**src/rtl/ecc32_ram_writer.sv**
```systemverilog
// ALCT raw-hits buffer write path: accepts a block of 32-bit words, SEC-DED encodes
// each one and writes {parity, data} sequentially into a block-RAM port.

module ecc32_encoder (
  input  logic [31:0] data,
  output logic [6:0]  parity
);
  // Hamming(38,32) check bits over non-power-of-two positions, plus overall parity
  always_comb begin
    int unsigned j;
    parity = '0;
    j      = 0;
    for (int unsigned pos = 1; pos <= 38; pos++) begin
      if ((pos & (pos - 1)) != 0) begin
        for (int unsigned k = 0; k < 6; k++) begin
          if (((pos >> k) & 1) != 0) parity[3'(k)] = parity[3'(k)] ^ data[5'(j)];
        end
        j = j + 1;
      end
    end
    parity[6] = ^{data, parity[5:0]};
  end
endmodule

module ecc32_ram_writer #(
  parameter int unsigned ADR_WIDTH = 8
) (
  input  logic                 clock,
  input  logic                 reset_n,
  input  logic                 wr_start,
  input  logic                 wr_end,
  input  logic [31:0]          din,
  input  logic                 din_valid,
  output logic                 din_ready,
  input  logic                 inj_err,
  output logic                 ram_wen,
  output logic [ADR_WIDTH-1:0] ram_adr,
  output logic [38:0]          ram_wdata,
  output logic                 wr_busy,
  output logic                 wr_full,
  output logic [ADR_WIDTH:0]   wr_nwords,
  output logic                 wr_done
);
  localparam int unsigned NW = ADR_WIDTH + 1;
  localparam logic [ADR_WIDTH:0] DEPTH = {1'b1, {ADR_WIDTH{1'b0}}};

  typedef enum logic [1:0] {IDLE, WRITE, FLUSH, DONE} state_e;

  state_e                state_q, state_d;
  logic [ADR_WIDTH:0]    nwords_q, nwords_d;
  logic                  full_q, full_d;
  logic                  ready_q, ready_d;
  logic                  busy_q, busy_d;
  logic                  done_q, done_d;
  logic [ADR_WIDTH-1:0]  wadr_q, wadr_d;
  logic                  s1_valid_q, s1_valid_d;
  logic [31:0]           s1_data_q, s1_data_d;
  logic                  s1_inj_q, s1_inj_d;
  logic                  wen_q, wen_d;
  logic [ADR_WIDTH-1:0]  adr_q, adr_d;
  logic [38:0]           wdata_q, wdata_d;
  logic [6:0]            s1_parity;
  logic                  accept;

  ecc32_encoder u_enc (
    .data   (s1_data_q),
    .parity (s1_parity)
  );

  assign accept = din_valid & ready_q;

  always_comb begin
    state_d    = state_q;
    nwords_d   = nwords_q;
    full_d     = full_q;
    wadr_d     = wadr_q;
    adr_d      = adr_q;
    wdata_d    = wdata_q;
    s1_valid_d = accept;
    s1_data_d  = accept ? din : s1_data_q;
    s1_inj_d   = accept & inj_err;
    wen_d      = s1_valid_q;

    // Stage 2: parity from true data, injected error only on the stored copy
    if (s1_valid_q) begin
      adr_d   = wadr_q;
      wdata_d = {s1_parity, s1_data_q ^ {31'b0, s1_inj_q}};
      wadr_d  = wadr_q + ADR_WIDTH'(1);
    end

    case (state_q)
      IDLE: begin
        if (wr_start) begin
          state_d  = WRITE;
          nwords_d = '0;
          full_d   = 1'b0;
          wadr_d   = '0;
        end
      end
      WRITE: begin
        if (accept) begin
          nwords_d = nwords_q + NW'(1);
          if (nwords_d == DEPTH) begin
            full_d  = 1'b1;
            state_d = FLUSH;
          end
        end
        if (wr_end) state_d = FLUSH;
      end
      // Stage 2 still writes on the edge that leaves FLUSH
      FLUSH: if (!s1_valid_q) state_d = DONE;
      DONE:  state_d = IDLE;
      default: state_d = IDLE;
    endcase

    ready_d = (state_d == WRITE) && (nwords_d < DEPTH);
    busy_d  = (state_d != IDLE);
    done_d  = (state_d == DONE);
  end

  always_ff @(posedge clock) begin
    if (!reset_n) begin
      state_q    <= IDLE;
      nwords_q   <= '0;
      full_q     <= 1'b0;
      ready_q    <= 1'b0;
      busy_q     <= 1'b0;
      done_q     <= 1'b0;
      wadr_q     <= '0;
      s1_valid_q <= 1'b0;
      s1_data_q  <= '0;
      s1_inj_q   <= 1'b0;
      wen_q      <= 1'b0;
      adr_q      <= '0;
      wdata_q    <= '0;
    end else begin
      state_q    <= state_d;
      nwords_q   <= nwords_d;
      full_q     <= full_d;
      ready_q    <= ready_d;
      busy_q     <= busy_d;
      done_q     <= done_d;
      wadr_q     <= wadr_d;
      s1_valid_q <= s1_valid_d;
      s1_data_q  <= s1_data_d;
      s1_inj_q   <= s1_inj_d;
      wen_q      <= wen_d;
      adr_q      <= adr_d;
      wdata_q    <= wdata_d;
    end
  end

  assign din_ready = ready_q;
  assign ram_wen   = wen_q;
  assign ram_adr   = adr_q;
  assign ram_wdata = wdata_q;
  assign wr_busy   = busy_q;
  assign wr_full   = full_q;
  assign wr_nwords = nwords_q;
  assign wr_done   = done_q;

endmodule

```
**config.mk**
```make
export PLATFORM = ihp-sg13g2
export DESIGN_NAME = ecc32_ram_writer
export DESIGN_NICKNAME = d
export VERILOG_FILES = /design/src/rtl/ecc32_ram_writer.sv
export SDC_FILE = /design/constraint.sdc
export NUM_CORES = 1
export LEC_CHECK = 0
export BUFFER_PORTS_ARGS = -buffer_cell sg13g2_buf_1
export CORE_ASPECT_RATIO = 1.5
export CORE_MARGIN = 25
export CORE_UTILIZATION = 44
export DETAILED_ROUTE_END_ITERATION = 12
export PLACE_DENSITY_LB_ADDON = 0.08
export SYNTH_ARGS = -nofsm -noshare
export SYNTH_HDL_FRONTEND = slang
export SYNTH_SLANG_ARGS = --single-unit
export TNS_END_PERCENT = 5
```
**constraint.sdc**
```tcl
create_clock -name clock -period 1.81 [get_ports clock]
set_clock_uncertainty 0.05 [all_clocks]
set_input_delay 0.362 -clock clock [delete_from_list [all_inputs] [get_ports clock]]
set_output_delay 0.362 -clock clock [all_outputs]
set_load 0.1 [all_outputs]
```
==> summary by stage, run 1 <==
Status
The run finished, with violations left. The checks that failed: fanout limit.

Worst setup path
The worst setup path is captured at a flip-flop. The type of element launching the critical path is a flip-flop. Following the worst setup path forward leads to its endpoint at ram_wdata[38]$_SDFFE_PN0P_. The worst register-to-register path ends at ram_wdata[38]$_SDFFE_PN0P_. Along the worst path, the maximum fanout reaches 4. Among cell families on the critical path, the largest total delay comes from XOR/XNOR gates. The startpoint of the worst register-to-register path is s1_data_q[13]$_SDFFE_PN0P_. The classification of the worst setup path is flip-flop to flip-flop.

On the worst path, the slowest cell contributes a delay of 0.24 ns. The count of buffer and inverter cells on the critical path is 0. The register-to-register path setup slack is 0.30 ns. The cell depth of the worst setup path is 8. The signal on the critical path passes through xnor2_1 > xnor2_1 > xor2_1 > xnor2_1 > xnor2_1 > xnor2_1 > xnor2_1 > a21oi_1. The cell type with the highest occurrence count on the critical path is sg13g2_xnor2_1. The worst endpoint data arrival time is 1.62 ns.

The slowest cell on the critical path is sg13g2_dfrbpq_1. The required time reported for the critical path endpoint is 1.93 ns. The worst reg-to-reg path cell count is 8. Tracing the worst setup path back leads to its startpoint at s1_data_q[13]$_SDFFE_PN0P_.

Synthesis
The cell count after synthesis is 544. After synthesis, flip-flops and latches occupy 55.6% of the total area. In this run, distinct cell masters in the synthesized netlist total 27.

The per-instance average area after synthesis is 17.0 sq um. The synthesized netlist occupies a cell area of 9250 sq um. The number of synthesized register bits is 105. For this run, the number of Yosys warnings is 1.

Pwr
In this run the static leakage power is 604 nW. The ratio of total power to cell area is 492 nW/um^2. VDD sags by at most 4490 uV.

Drt
The wire length per cell is 22.8 um. Dividing the detail-routed via count by the number of cells gives 5.03. The total via count in the routed design is 3929. The post-detailed-route count of antenna-violating nets is 0. In the detailed route, the total length drawn on Metal4 is 214 um. Before antenna repair, the detailed router went through 4 iterations. The routed wire length is 17.8 mm. The routed length on Metal2 is 10.2 mm. In the detailed route, the total length drawn on Metal3 is 7.42 mm.

For this run, design rule violations remaining after detail routing come to 0. The first routing iteration left 180 violations.

Clock network
TritonCTS built the clock tree. In this run the deepest clock path goes through 2 buffers. The master cell of the clock root buffer is sg13g2_buf_8. The post-CTS setup-driven buffer insertion count is 0.

In this run, post-CTS hold repair placed 0 buffers. Clock tree synthesis inserted a total of 17 buffers. The clock latency on the worst-skew pair is 0.30 ns.

After clock tree synthesis, the clock-pin slew on the worst setup and hold paths is 0.03 ns. Counting every sink on the clock net gives 105. The deepest level of the CTS H-tree is 4. Post-CTS repair changed the size of 0 cells.

Timing
In this run the tightest slew margin relative to its limit is 81.6%. Setup repair after global routing left no endpoint under its margin. The timing-limited maximum frequency is 664 MHz. The portion of the clock cycle consumed by the worst path in the final layout is 83.2%. The setup total negative slack is 0 ns.

The final critical path time including I/O delays and setup is 1.51 ns. The number of max-fanout violations in the final report was 1. Once routing completed, OpenROAD measured the worst setup slack at 0.303 ns. The final-report max-slew violation count came to 0.

At the pin with the least slew margin, the transition time is 0.461 ns. Setup violations remaining at the end of the flow were counted as 0. The final hold violation count is 0.

Job
Max-cap violations in this run came to 0.

Global route
The via count of the first global-routing pass is 4176. The total congestion overflow is 0. Across every metal layer, demand over resource in global routing totals 6.50%. The number of antenna violations at the first check in global routing is 0. The largest net degree at the start of global routing is 17. The global-route wire length before repair is 28.1 mm.

Floorplanning
The height of the chip is 228 um. In this run the standard cell core region covers 20400 sq um. The starting utilization of the core area is 45.3%.

The area enclosed by the die boundary is 38300 sq um. Row generation in the floorplan step produced 46 rows. 99 I/O pins were placed. The number of well-tap cells placed is 0. The chip width is 168 um.

Worst hold path
In this run the most critical hold path is launched from inj_err. The cell depth of the worst hold path is 2. The class of the most critical hold timing path is primary input to flip-flop.

Cells and area
Relative to the synthesized area, the layout overhead comes to 25.0%. At the end of the flow, the number of nets in the layout was 814. The sequential cell area is 5140 sq um. The repair_antennas step left the layout with diodes totalling 0. The total of fill cells in the finished design is 1137. Summing all multi-input logic gate instances after layout gives 3800 sq um.

Of the cells placed in the final design, the portion with a size suffix greater than 1 is 2.56%.

Placed design
The quantity of I/O buffers inserted on ports is 98. The half-perimeter wire length of the detailed placement result is 14.5 mm. OpenSTA, run right after detailed placement, puts the worst setup slack at 0.316 ns. The placer's final routability congestion estimate is 0.531.
synthesized netlist by cell type:
master           instances  area share [%]
sg13g2_a21o_1            2            0.27
sg13g2_a21oi_1          84             8.2
sg13g2_a22oi_1           2            0.23
sg13g2_and2_1            5            0.49
sg13g2_and3_1            1            0.14
sg13g2_and4_1            2            0.31
sg13g2_buf_1            30             2.4
sg13g2_buf_2             2            0.20
sg13g2_buf_8             1            0.25
sg13g2_dfrbpq_1        105              56
sg13g2_inv_1             8            0.47
sg13g2_mux2_1            1            0.20
sg13g2_nand2_1         116             9.1
sg13g2_nand2_2           1            0.12
sg13g2_nand2b_1         41             4.0
sg13g2_nand3_1           3            0.29
sg13g2_nand3b_1          3            0.41
sg13g2_nand4_1           2            0.24
sg13g2_nor2_1           33             2.6
sg13g2_nor2_2            1            0.12
sg13g2_nor2b_1           3            0.29
sg13g2_nor3_1            7            0.69
sg13g2_nor4_1            1            0.12
sg13g2_o21ai_1          13             1.3
sg13g2_tiehi             1           0.078
sg13g2_xnor2_1          61             9.6
sg13g2_xor2_1           15             2.4
worst register-to-register path: cells and delay by family (launching register included):
kind / cells / stage delay, ns
AOI/OAI and AO/OA: 1 / 0.07
xor gates and xnor gates: 7 / 1.02
DFF: 1 / 0.24
per-stage QoR:
step | hold slack, ns | power (mW) | util (%) | instances | instance area (sq um)
after floorplan | 0.229 | 3.63 | - | 648 | 10000
after detailed placement | 0.245 | 3.73 | 52.7 | 757 | 10800
after global placement | 0.240 | 3.73 | 52.7 | 757 | 10800
after CTS | 0.155 | 5.74 | 56.6 | 781 | 11600
final | 0.176 | 5.70 | 56.6 | 781 | 11600
after global routing | 0.156 | 5.89 | 56.6 | 781 | 11600
state kept, by name, summed over array words and instances (netlist names):
signal / count
din_ready: 1
ram_adr: 8
ram_wdata: 39
ram_wen: 1
s1_data_q: 32
s1_inj_q: 1
s1_valid_q: 1
state_q: 2
wadr_q: 8
wr_busy: 1
wr_done: 1
wr_full: 1
wr_nwords: 9
area by class of cell:
class | count | share of cell area [%]
flip-flops and latches | 105 | 44.5
multi-input cells | 397 | 32.8
repair buffers | 142 | 8.92
tie cells | 105 | 6.59
clock buffers | 17 | 6.48
inverters | 8 | 0.376
clock inverters | 7 | 0.329
routing by layer:
layer / up-vias / global-route usage (%) / part of all wire (%)
Metal1: 2208 / - / -
Metal2: 1684 / 17.1 / 57
Metal3: 37 / 9.66 / 42
Metal4: 0 / 0.0470 / 1.2
Metal5: - / 0 / 0
worst min path at each step:
stage / slack (ns) / endpoint
5_1_grt: 0.16 / s1_data_q[29]$_SDFFE_PN0P_
6_report: 0.18 / s1_inj_q$_SDFF_PN0_
3_3_place_gp: 0.24 / ram_wdata[19]$_SDFFE_PN0P_
4_1_cts: 0.16 / s1_data_q[29]$_SDFFE_PN0P_
2_1_floorplan: 0.23 / ram_adr[2]$_SDFFE_PN0P_
3_5_place_dp: 0.24 / ram_adr[6]$_SDFFE_PN0P_
cell families (layout without fill, tap and decap cells):
| kind of cell | count (synthesis) | after routing | synth area share [%] |
|---|---|---|---|
| buffers and inverters | 41 | 174 | 3.27 |
| xor gates and xnor gates | 76 | 76 | 11.9 |
| muxes | 1 | 1 | 0.196 |
| DFF | 105 | 105 | 55.6 |
| and+or+nand+nor | 219 | 219 | 18.9 |
| other | 1 | 105 | 0.0784 |
| AOI/OAI and AO/OA | 101 | 101 | 10.0 |
cells in the final DEF (no fill, tap or decap), drive strengths merged:
| master | count |
|---|---|
| tiehi | 105 |
| and4 | 2 |
| nor3 | 7 |
| nand3 | 3 |
| nor2b | 3 |
| buf | 159 |
| xor2 | 15 |
| nand4 | 2 |
| a22oi | 2 |
| and2 | 5 |
| nand2 | 117 |
| nor4 | 1 |
| nand2b | 41 |
| xnor2 | 61 |
| nor2 | 34 |
| o21ai | 13 |
| nand3b | 3 |
| mux2 | 1 |
| a21o | 2 |
| dfrbpq | 105 |
| and3 | 1 |
| inv | 15 |
| a21oi | 84 |
power breakdown:
part	switching, mW	internal, mW	total, mW
clock	0.657	1.33	1.99
combinational	0.284	0.185	0.469
sequential	0.0323	3.20	3.24
Note: power is estimated with default switching activity, not from simulation.
==> inputs of run 2 (changes only) <==
==> constraint.sdc (replaced) <==
create_clock -name clock -period 1.3 [get_ports clock]
set_clock_uncertainty 0.05 [all_clocks]
set_input_delay 0.26 -clock clock [delete_from_list [all_inputs] [get_ports clock]]
set_output_delay 0.26 -clock clock [all_outputs]
set_load 0.1 [all_outputs]
==> run 2 against run 1 <==
The flow finishes with violations (fanout limit, setup timing). Routed wire length grew 6.0%. Die area unchanged. Worst setup slack lost 0.38 ns. Register-to-register slack lost 0.38 ns. Largest power group unchanged. First-iteration DRC count shrank 2.2%. Sequential power grew 39%. Sequential cell count is the same. Critical path depth is the same.
==> summary by stage, run 2 (synthesis gave the netlist of run 1 again) <==
Status
Run status: finished, violations left (unchanged). Failing checks: fanout limit, setup timing (was fanout limit).

Floorplanning
The number of rows created at floorplan is 46 (unchanged). The placeable core area is 20400 sq um (unchanged). The area enclosed by the die boundary was 38300 sq um (unchanged).

The number of well-tap cells placed is 0 (unchanged). The chip width is 168 um (unchanged). The height of the chip is 228 um (unchanged). The total I/O pin count was 99 (unchanged). The starting utilization of the core area is 45.3% (unchanged).

Worst setup path
The type of element launching the critical path is a flip-flop (unchanged). The required time reported for the critical path endpoint came to 1.43 ns (was 1.93 ns). The worst endpoint data arrival time is 1.50 ns (was 1.62 ns). The kind of end point of the critical path is a flip-flop (unchanged). Crit path cell chain: xnor2_1 > xnor2_1 > xor2_1 > xnor2_1 > xnor2_1 > xnor2_1 > xnor2_1 > a21oi_1 (unchanged). The classification of the worst setup path is flip-flop to flip-flop (unchanged). The register-to-register path setup slack is -0.07 ns (was 0.30 ns). The largest fanout on the critical path was 3 (was 4). The count of buffer and inverter cells on the critical path is 0 (unchanged).

The maximum single-stage delay on the critical path is 0.20 ns (was 0.24 ns). The cell type with the highest occurrence count on the critical path is sg13g2_xnor2_1 (unchanged). The family of cells with the greatest summed delay on the critical path is XOR/XNOR gates (unchanged). The slowest cell on the critical path is sg13g2_dfrbpq_2 (was sg13g2_dfrbpq_1).

Cells and area
The total of fill cells in the finished design came to 1148 (was 1137). Most used cells in the layout excluding fill and tap cells: sg13g2_buf_1 (149), sg13g2_nand2_1 (116), sg13g2_tiehi (105) (was sg13g2_buf_1 (141), sg13g2_nand2_1 (116), sg13g2_dfrbpq_1 (105), sg13g2_tiehi (105), sg13g2_a21oi_1 (84)). The proportion of layout cells with a drive suffix above 1 was 10.3% (was 2.56%). The count of nets after finishing is 867 (was 814). The number of flip-flops under the largest register name came to 39 (unchanged).

The antenna diode instance count is 0 (unchanged). The most common library cell in the layout ignoring fill and taps is sg13g2_buf_1 (unchanged). The final standard cell utilization of the core is 59.5% (was 56.6%). The post-synthesis to final-layout area growth was 31.5% (was 25.0%).

Pwr
The switching fraction of total power is 17.4% (was 17.1%). The clock network fraction of design power was 35.5% (was 35.0%). The total power is 8.11 mW (was 5.70 mW). The internal power came to 6.70 mW (was 4.72 mW).

The worst vdd rail ir drop came to 11200 uV (was 4490 uV). The reported net switching power came to 1.41 mW (was 0.973 mW). The sequential cell fraction of total power came to 55.4% (was 56.8%). The share of total power in combinational logic is 9.1% (was 8.2%).

The leakage power total came to 566 nW (was 604 nW). The ratio of total power to cell area is 666 nW/um^2 (was 492 nW/um^2).

Placed design
The half-perimeter wire length of the detailed placement result was 15.6 mm (was 14.5 mm). The quantity of I/O buffers inserted on ports came to 98 (unchanged). The placer's final routability congestion estimate is 0.524 (was 0.531). The placement-stage worst setup slack was -0.109 ns (was 0.316 ns).

Clock network
The total CTS buffers is 17 (unchanged). The clock sink count is 105 (unchanged). The deepest level of the CTS H-tree came to 4 (unchanged). The clock transition time at the flip-flop clock pins of the worst setup and hold paths came to 0.03 ns (about the same). The CTS tree is done (unchanged).

The maximum number of buffers from clock root to sink is 2 (unchanged). The post-cts hold buffer count is 0 (unchanged). The clock latency on the worst-skew pair was 0.30 ns (about the same). The master cell of the clock root buffer is sg13g2_buf_8 (unchanged).

Drt
The via-per-instance ratio is 4.98 (was 5.03). The residual DRC count is 0 (unchanged). The post-detailed-route count of antenna-violating nets is 0 (unchanged). The total via count in the routed design is 4189 (was 3929). The routed wire length was 18.9 mm (was 17.8 mm). The wire length per cell came to 22.5 um (was 22.8 um).

The detailed-router iteration count before antenna repair is 4 (unchanged). The DRC violation total after the first TritonRoute iteration is 176 (was 180). The routed length on Metal2 came to 10.7 mm (was 10.2 mm). The sum of Metal3 wire segment lengths after detailed routing is 7.75 mm (was 7.42 mm). The wire length on Metal4 is 424 um (was 214 um).

Global route
The via count of the first global-routing pass is 4443 (was 4176). The number of antenna violations at the first check in global routing is 0 (unchanged). The largest net degree at the start of global routing is 17 (unchanged). The global-route usage over all layers is 6.93% (was 6.50%). The global-route wire length before repair is 29.8 mm (was 28.1 mm).

The total congestion overflow is 0 (unchanged).

Timing
The number of max-fanout violations in the final report is 1 (unchanged). The final-report max-slew violation count is 0 (unchanged). The timing-limited maximum frequency came to 728 MHz (was 664 MHz). The post-route worst setup slack is -0.0740 ns (was 0.303 ns). The slew at the pin closest to its max-slew limit came to 0.434 ns (was 0.461 ns).

The setup total negative slack came to -0.0949 ns (was 0 ns). The portion of the clock cycle consumed by the worst path in the final layout is 106% (was 83.2%). The remaining max-slew budget at the tightest pin came to 82.7% (was 81.6%).

The final critical path time including I/O delays and setup is 1.37 ns (was 1.51 ns). The total of endpoints with negative setup slack in the final report is 3 (was 0). The final hold violation count came to 0 (unchanged). Unrepaired setup endpoints after global routing: yes (was no).

Job
The number of maximum-capacitance violations is 0 (unchanged).

Worst hold path
The class of the most critical hold timing path is primary input to flip-flop (unchanged).
[run 2: cell type report]
type	instances	area, sq um	share of cell area (%)
tie	105	762	6.26
sequential	105	5160	42.4
timing repair buffer	195	1540	12.7
multi-input combinational	397	3820	31.3
clock inverter	7	38.1	0.313
clock buffer	25	807	6.63
inverter	8	43.5	0.358
[run 2: final timing paths]
path	end	cells after the start	from
max reg2reg	ram_wdata[38]$_SDFFE_PN0P_	8	s1_data_q[13]$_SDFFE_PN0P_
min	s1_inj_q$_SDFF_PN0_	2	inj_err
max	ram_wdata[38]$_SDFFE_PN0P_	8	s1_data_q[13]$_SDFFE_PN0P_
min reg2reg	ram_wdata[32]$_SDFFE_PN0P_	2	ram_wdata[32]$_SDFFE_PN0P_
[run 2: worst reg2reg max path, delay by kind of cell (launching register included)]
| family | cells | stage delay [ns] |
|---|---|---|
| XOR/XNOR | 7 | 0.94 |
| flip-flops | 1 | 0.20 |
| AO/OA/AOI/OAI | 1 | 0.07 |
[run 2: repair_timing]
item	CTS	global route
endpoints found under the setup margin	4	12
pin swaps	8	9
endpoints found under the hold margin	0	0
setup buffers	3	2
resized for setup	4	5
[run 2: metrics by stage]
step | instance area (sq um) | hold slack [ns] | cells
final | 12200 | 0.0729 | 842
after detailed placement | 11300 | 0.241 | 805
after global routing | 12200 | 0.0525 | 842
after global placement | 11300 | 0.241 | 805
after floorplan | 10000 | 0.229 | 648
after CTS | 12100 | 0.0580 | 840
[run 2: power by group through the flow]
stage	registers, mW	clock network [mW]	logic, mW
after floorplan	4.61	0	0.446
after global placement	4.53	0	0.714
after detailed placement	4.54	0	0.719
after CTS	4.49	2.94	0.727
after global routing	4.50	3.07	0.817
final	4.50	2.88	0.737
[run 2: metal layers]
metal | global-route usage [%] | vias up | share of wire, %
Metal5 | 0 | - | 0
Metal4 | 0.0118 | 0 | 2.2
Metal3 | 10.1 | 64 | 41
Metal2 | 18.6 | 1803 | 57
Metal1 | - | 2322 | -
==> inputs of run 3 (changes only) <==
==> constraint.sdc (replaced) <==
create_clock -name clock -period 1.7 [get_ports clock]
set_clock_uncertainty 0.05 [all_clocks]
set_input_delay 0.34 -clock clock [delete_from_list [all_inputs] [get_ports clock]]
set_output_delay 0.34 -clock clock [all_outputs]
set_load 0.1 [all_outputs]
==> run 3 against run 2 <==
The flow finishes with violations (fanout limit). Register-to-register slack improved by 0.23 ns. Critical path depth did not move. Global-route usage is 0.40 points lower. Non-clock buffer count down 51. Clock power fell by 26%. Die area unchanged.
==> summary by stage, run 3 (synthesis gave the netlist of run 1 again) <==
Timing
The final-report max-slew violation count is 0 (unchanged). The final critical path time including I/O delays and setup came to 1.54 ns (was 1.37 ns). The slew at the pin closest to its max-slew limit is 0.477 ns (was 0.434 ns). Unrepaired setup endpoints after global routing: no (was yes). The post-route worst setup slack came to 0.158 ns (was -0.0740 ns).

The total of endpoints with negative setup slack in the final report is 0 (was 3). The portion of the clock cycle consumed by the worst path in the final layout is 90.7% (was 106%). The setup total negative slack was 0 ns (was -0.0949 ns). The final hold violation count is 0 (unchanged). The timing-limited maximum frequency is 649 MHz (was 728 MHz). The remaining max-slew budget at the tightest pin is 81.0% (was 82.7%). The worst hold-check slack came to 0.153 ns (was 0.0729 ns). The number of max-fanout violations in the final report is 1 (unchanged).

Drt
The DRC violation total after the first TritonRoute iteration is 172 (was 176). The total via count in the routed design is 3987 (was 4189). The post-detailed-route count of antenna-violating nets is 0 (unchanged). The wire length per cell is 22.9 um (was 22.5 um). The routed wire length is 17.9 mm (was 18.9 mm). The via-per-instance ratio was 5.09 (was 4.98). The residual DRC count is 0 (unchanged).

The detailed-router iteration count before antenna repair is 4 (unchanged).

Cells and area
Most used cells in the layout excluding fill and tap cells: sg13g2_buf_1 (140), sg13g2_nand2_1 (116), sg13g2_dfrbpq_1 (105), sg13g2_tiehi (105), sg13g2_a21oi_1 (84) (was sg13g2_buf_1 (149), sg13g2_nand2_1 (116), sg13g2_tiehi (105)). The most common library cell in the layout ignoring fill and taps is sg13g2_buf_1 (unchanged). The multi-input logic area is 3800 sq um (was 3820 sq um). The count of nets after finishing was 816 (was 867). The antenna diode instance count came to 0 (unchanged).

The final standard cell utilization of the core is 56.7% (was 59.5%). The filler-free cell count of the finished design is 783 (was 842). The sequential cell area was 5140 sq um (was 5160 sq um).

The cell area after layout is 11600 sq um (was 12200 sq um). The post-synthesis to final-layout area growth is 25.2% (was 31.5%). The number of flip-flops under the largest register name is 39 (unchanged).

The total of fill cells in the finished design is 1155 (was 1148). The proportion of layout cells with a drive suffix above 1 was 2.94% (was 10.3%).

Clock network
The maximum number of buffers from clock root to sink was 2 (unchanged). The total CTS buffers is 17 (unchanged). The clock sink count is 105 (unchanged). The post-CTS setup-driven buffer insertion count is 0 (was 3). The post-cts hold buffer count is 0 (unchanged). The post-cts gate resize count is 0 (was 4).

The clock latency on the worst-skew pair came to 0.30 ns (about the same). The master cell of the clock root buffer is sg13g2_buf_8 (unchanged). The CTS tree is done (unchanged). The deepest level of the CTS H-tree is 4 (unchanged).

The clock transition time at the flip-flop clock pins of the worst setup and hold paths was 0.03 ns (about the same).

Pwr
The total power is 6.08 mW (was 8.11 mW). The worst vdd rail ir drop is 19400 uV (was 11200 uV). The ratio of total power to cell area is 524 nW/um^2 (was 666 nW/um^2). The leakage power total is 597 nW (was 566 nW).

Floorplanning
The placeable core area is 20400 sq um (unchanged). The number of well-tap cells placed is 0 (unchanged). The area enclosed by the die boundary came to 38300 sq um (unchanged). The number of rows created at floorplan came to 46 (unchanged). The starting utilization of the core area is 45.3% (unchanged). The chip width was 168 um (unchanged).

The height of the chip is 228 um (unchanged). The total I/O pin count is 99 (unchanged).

Worst setup path
The type of element launching the critical path is a flip-flop (unchanged). Crit path cell chain: xnor2_1 > xnor2_1 > xor2_1 > xnor2_1 > xnor2_1 > xnor2_1 > xnor2_1 > a21oi_1 (unchanged). The kind of end point of the critical path was a flip-flop (unchanged).

The largest fanout on the critical path was 4 (was 3). The maximum single-stage delay on the critical path is 0.23 ns (was 0.20 ns). The required time reported for the critical path endpoint is 1.82 ns (was 1.43 ns).

The classification of the worst setup path is flip-flop to flip-flop (unchanged). The cell type with the highest occurrence count on the critical path is sg13g2_xnor2_1 (unchanged). The worst endpoint data arrival time was 1.66 ns (was 1.50 ns). The slowest cell on the critical path is sg13g2_dfrbpq_1 (was sg13g2_dfrbpq_2).

Global route
The largest net degree at the start of global routing is 17 (unchanged). The via count of the first global-routing pass was 4140 (was 4443). The number of antenna violations at the first check in global routing is 0 (unchanged). The global-route wire length before repair was 28.0 mm (was 29.8 mm).

The global-route usage over all layers was 6.54% (was 6.93%). The total congestion overflow came to 0 (unchanged).

Placed design
The post-detailed-placement cell area came to 10800 sq um (was 11300 sq um). The quantity of I/O buffers inserted on ports is 98 (unchanged). The placer's final routability congestion estimate is 0.531 (was 0.524).

The half-perimeter wire length of the detailed placement result was 14.8 mm (was 15.6 mm). The placement-stage worst setup slack came to 0.161 ns (was -0.109 ns). The number of cells in the design after placement is 759 (was 805).

Job
The number of maximum-capacitance violations is 0 (unchanged).

Status
Run status: finished, violations left (unchanged). Failing checks: fanout limit (was fanout limit, setup timing).

Worst hold path
The class of the most critical hold timing path is primary input to flip-flop (unchanged).
[run 3: routing by layer]
layer   vias up  wire, um  GRT usage, %
Metal1     2224         -             -
Metal2     1724     10200          17.4
Metal3       39      7500          9.64
Metal4        0       209             0
Metal5        -         0             0
[run 3: report_power, final]
group          switching [mW]  total, mW  internal [mW]
clock network           0.709       2.13           1.42
registers              0.0334       3.44           3.41
logic                   0.306      0.505          0.198
total                    1.05       6.08           5.03
[run 3: path summary, 6_finish.rpt]
check                                                 from                          to  slack [ns]  cells after the start
worst max-delay path            s1_data_q[13]$_SDFFE_PN0P_  ram_wdata[38]$_SDFFE_PN0P_        0.16                      8
worst min-delay path                               inj_err         s1_inj_q$_SDFF_PN0_        0.15                      2
worst max register to register  s1_data_q[13]$_SDFFE_PN0P_  ram_wdata[38]$_SDFFE_PN0P_        0.16                      8
worst min register to register  ram_wdata[16]$_SDFFE_PN0P_  ram_wdata[16]$_SDFFE_PN0P_        0.25                      2
[run 3: cell type report]
class	instances	share of cell area (%)
clock buffer	17	6.47
tie	105	6.58
sequential	105	44.4
multi-input combinational	397	32.8
inverter	8	0.376
clock inverter	7	0.329
timing repair buffer	144	9.08
[run 3: critical path, delay by kind of cell, from the launching register on]
kind / cells / cell delay (ns)
AOI/OAI and AO/OA: 1 / 0.09
xor gates and xnor gates: 7 / 1.04
DFF: 1 / 0.23
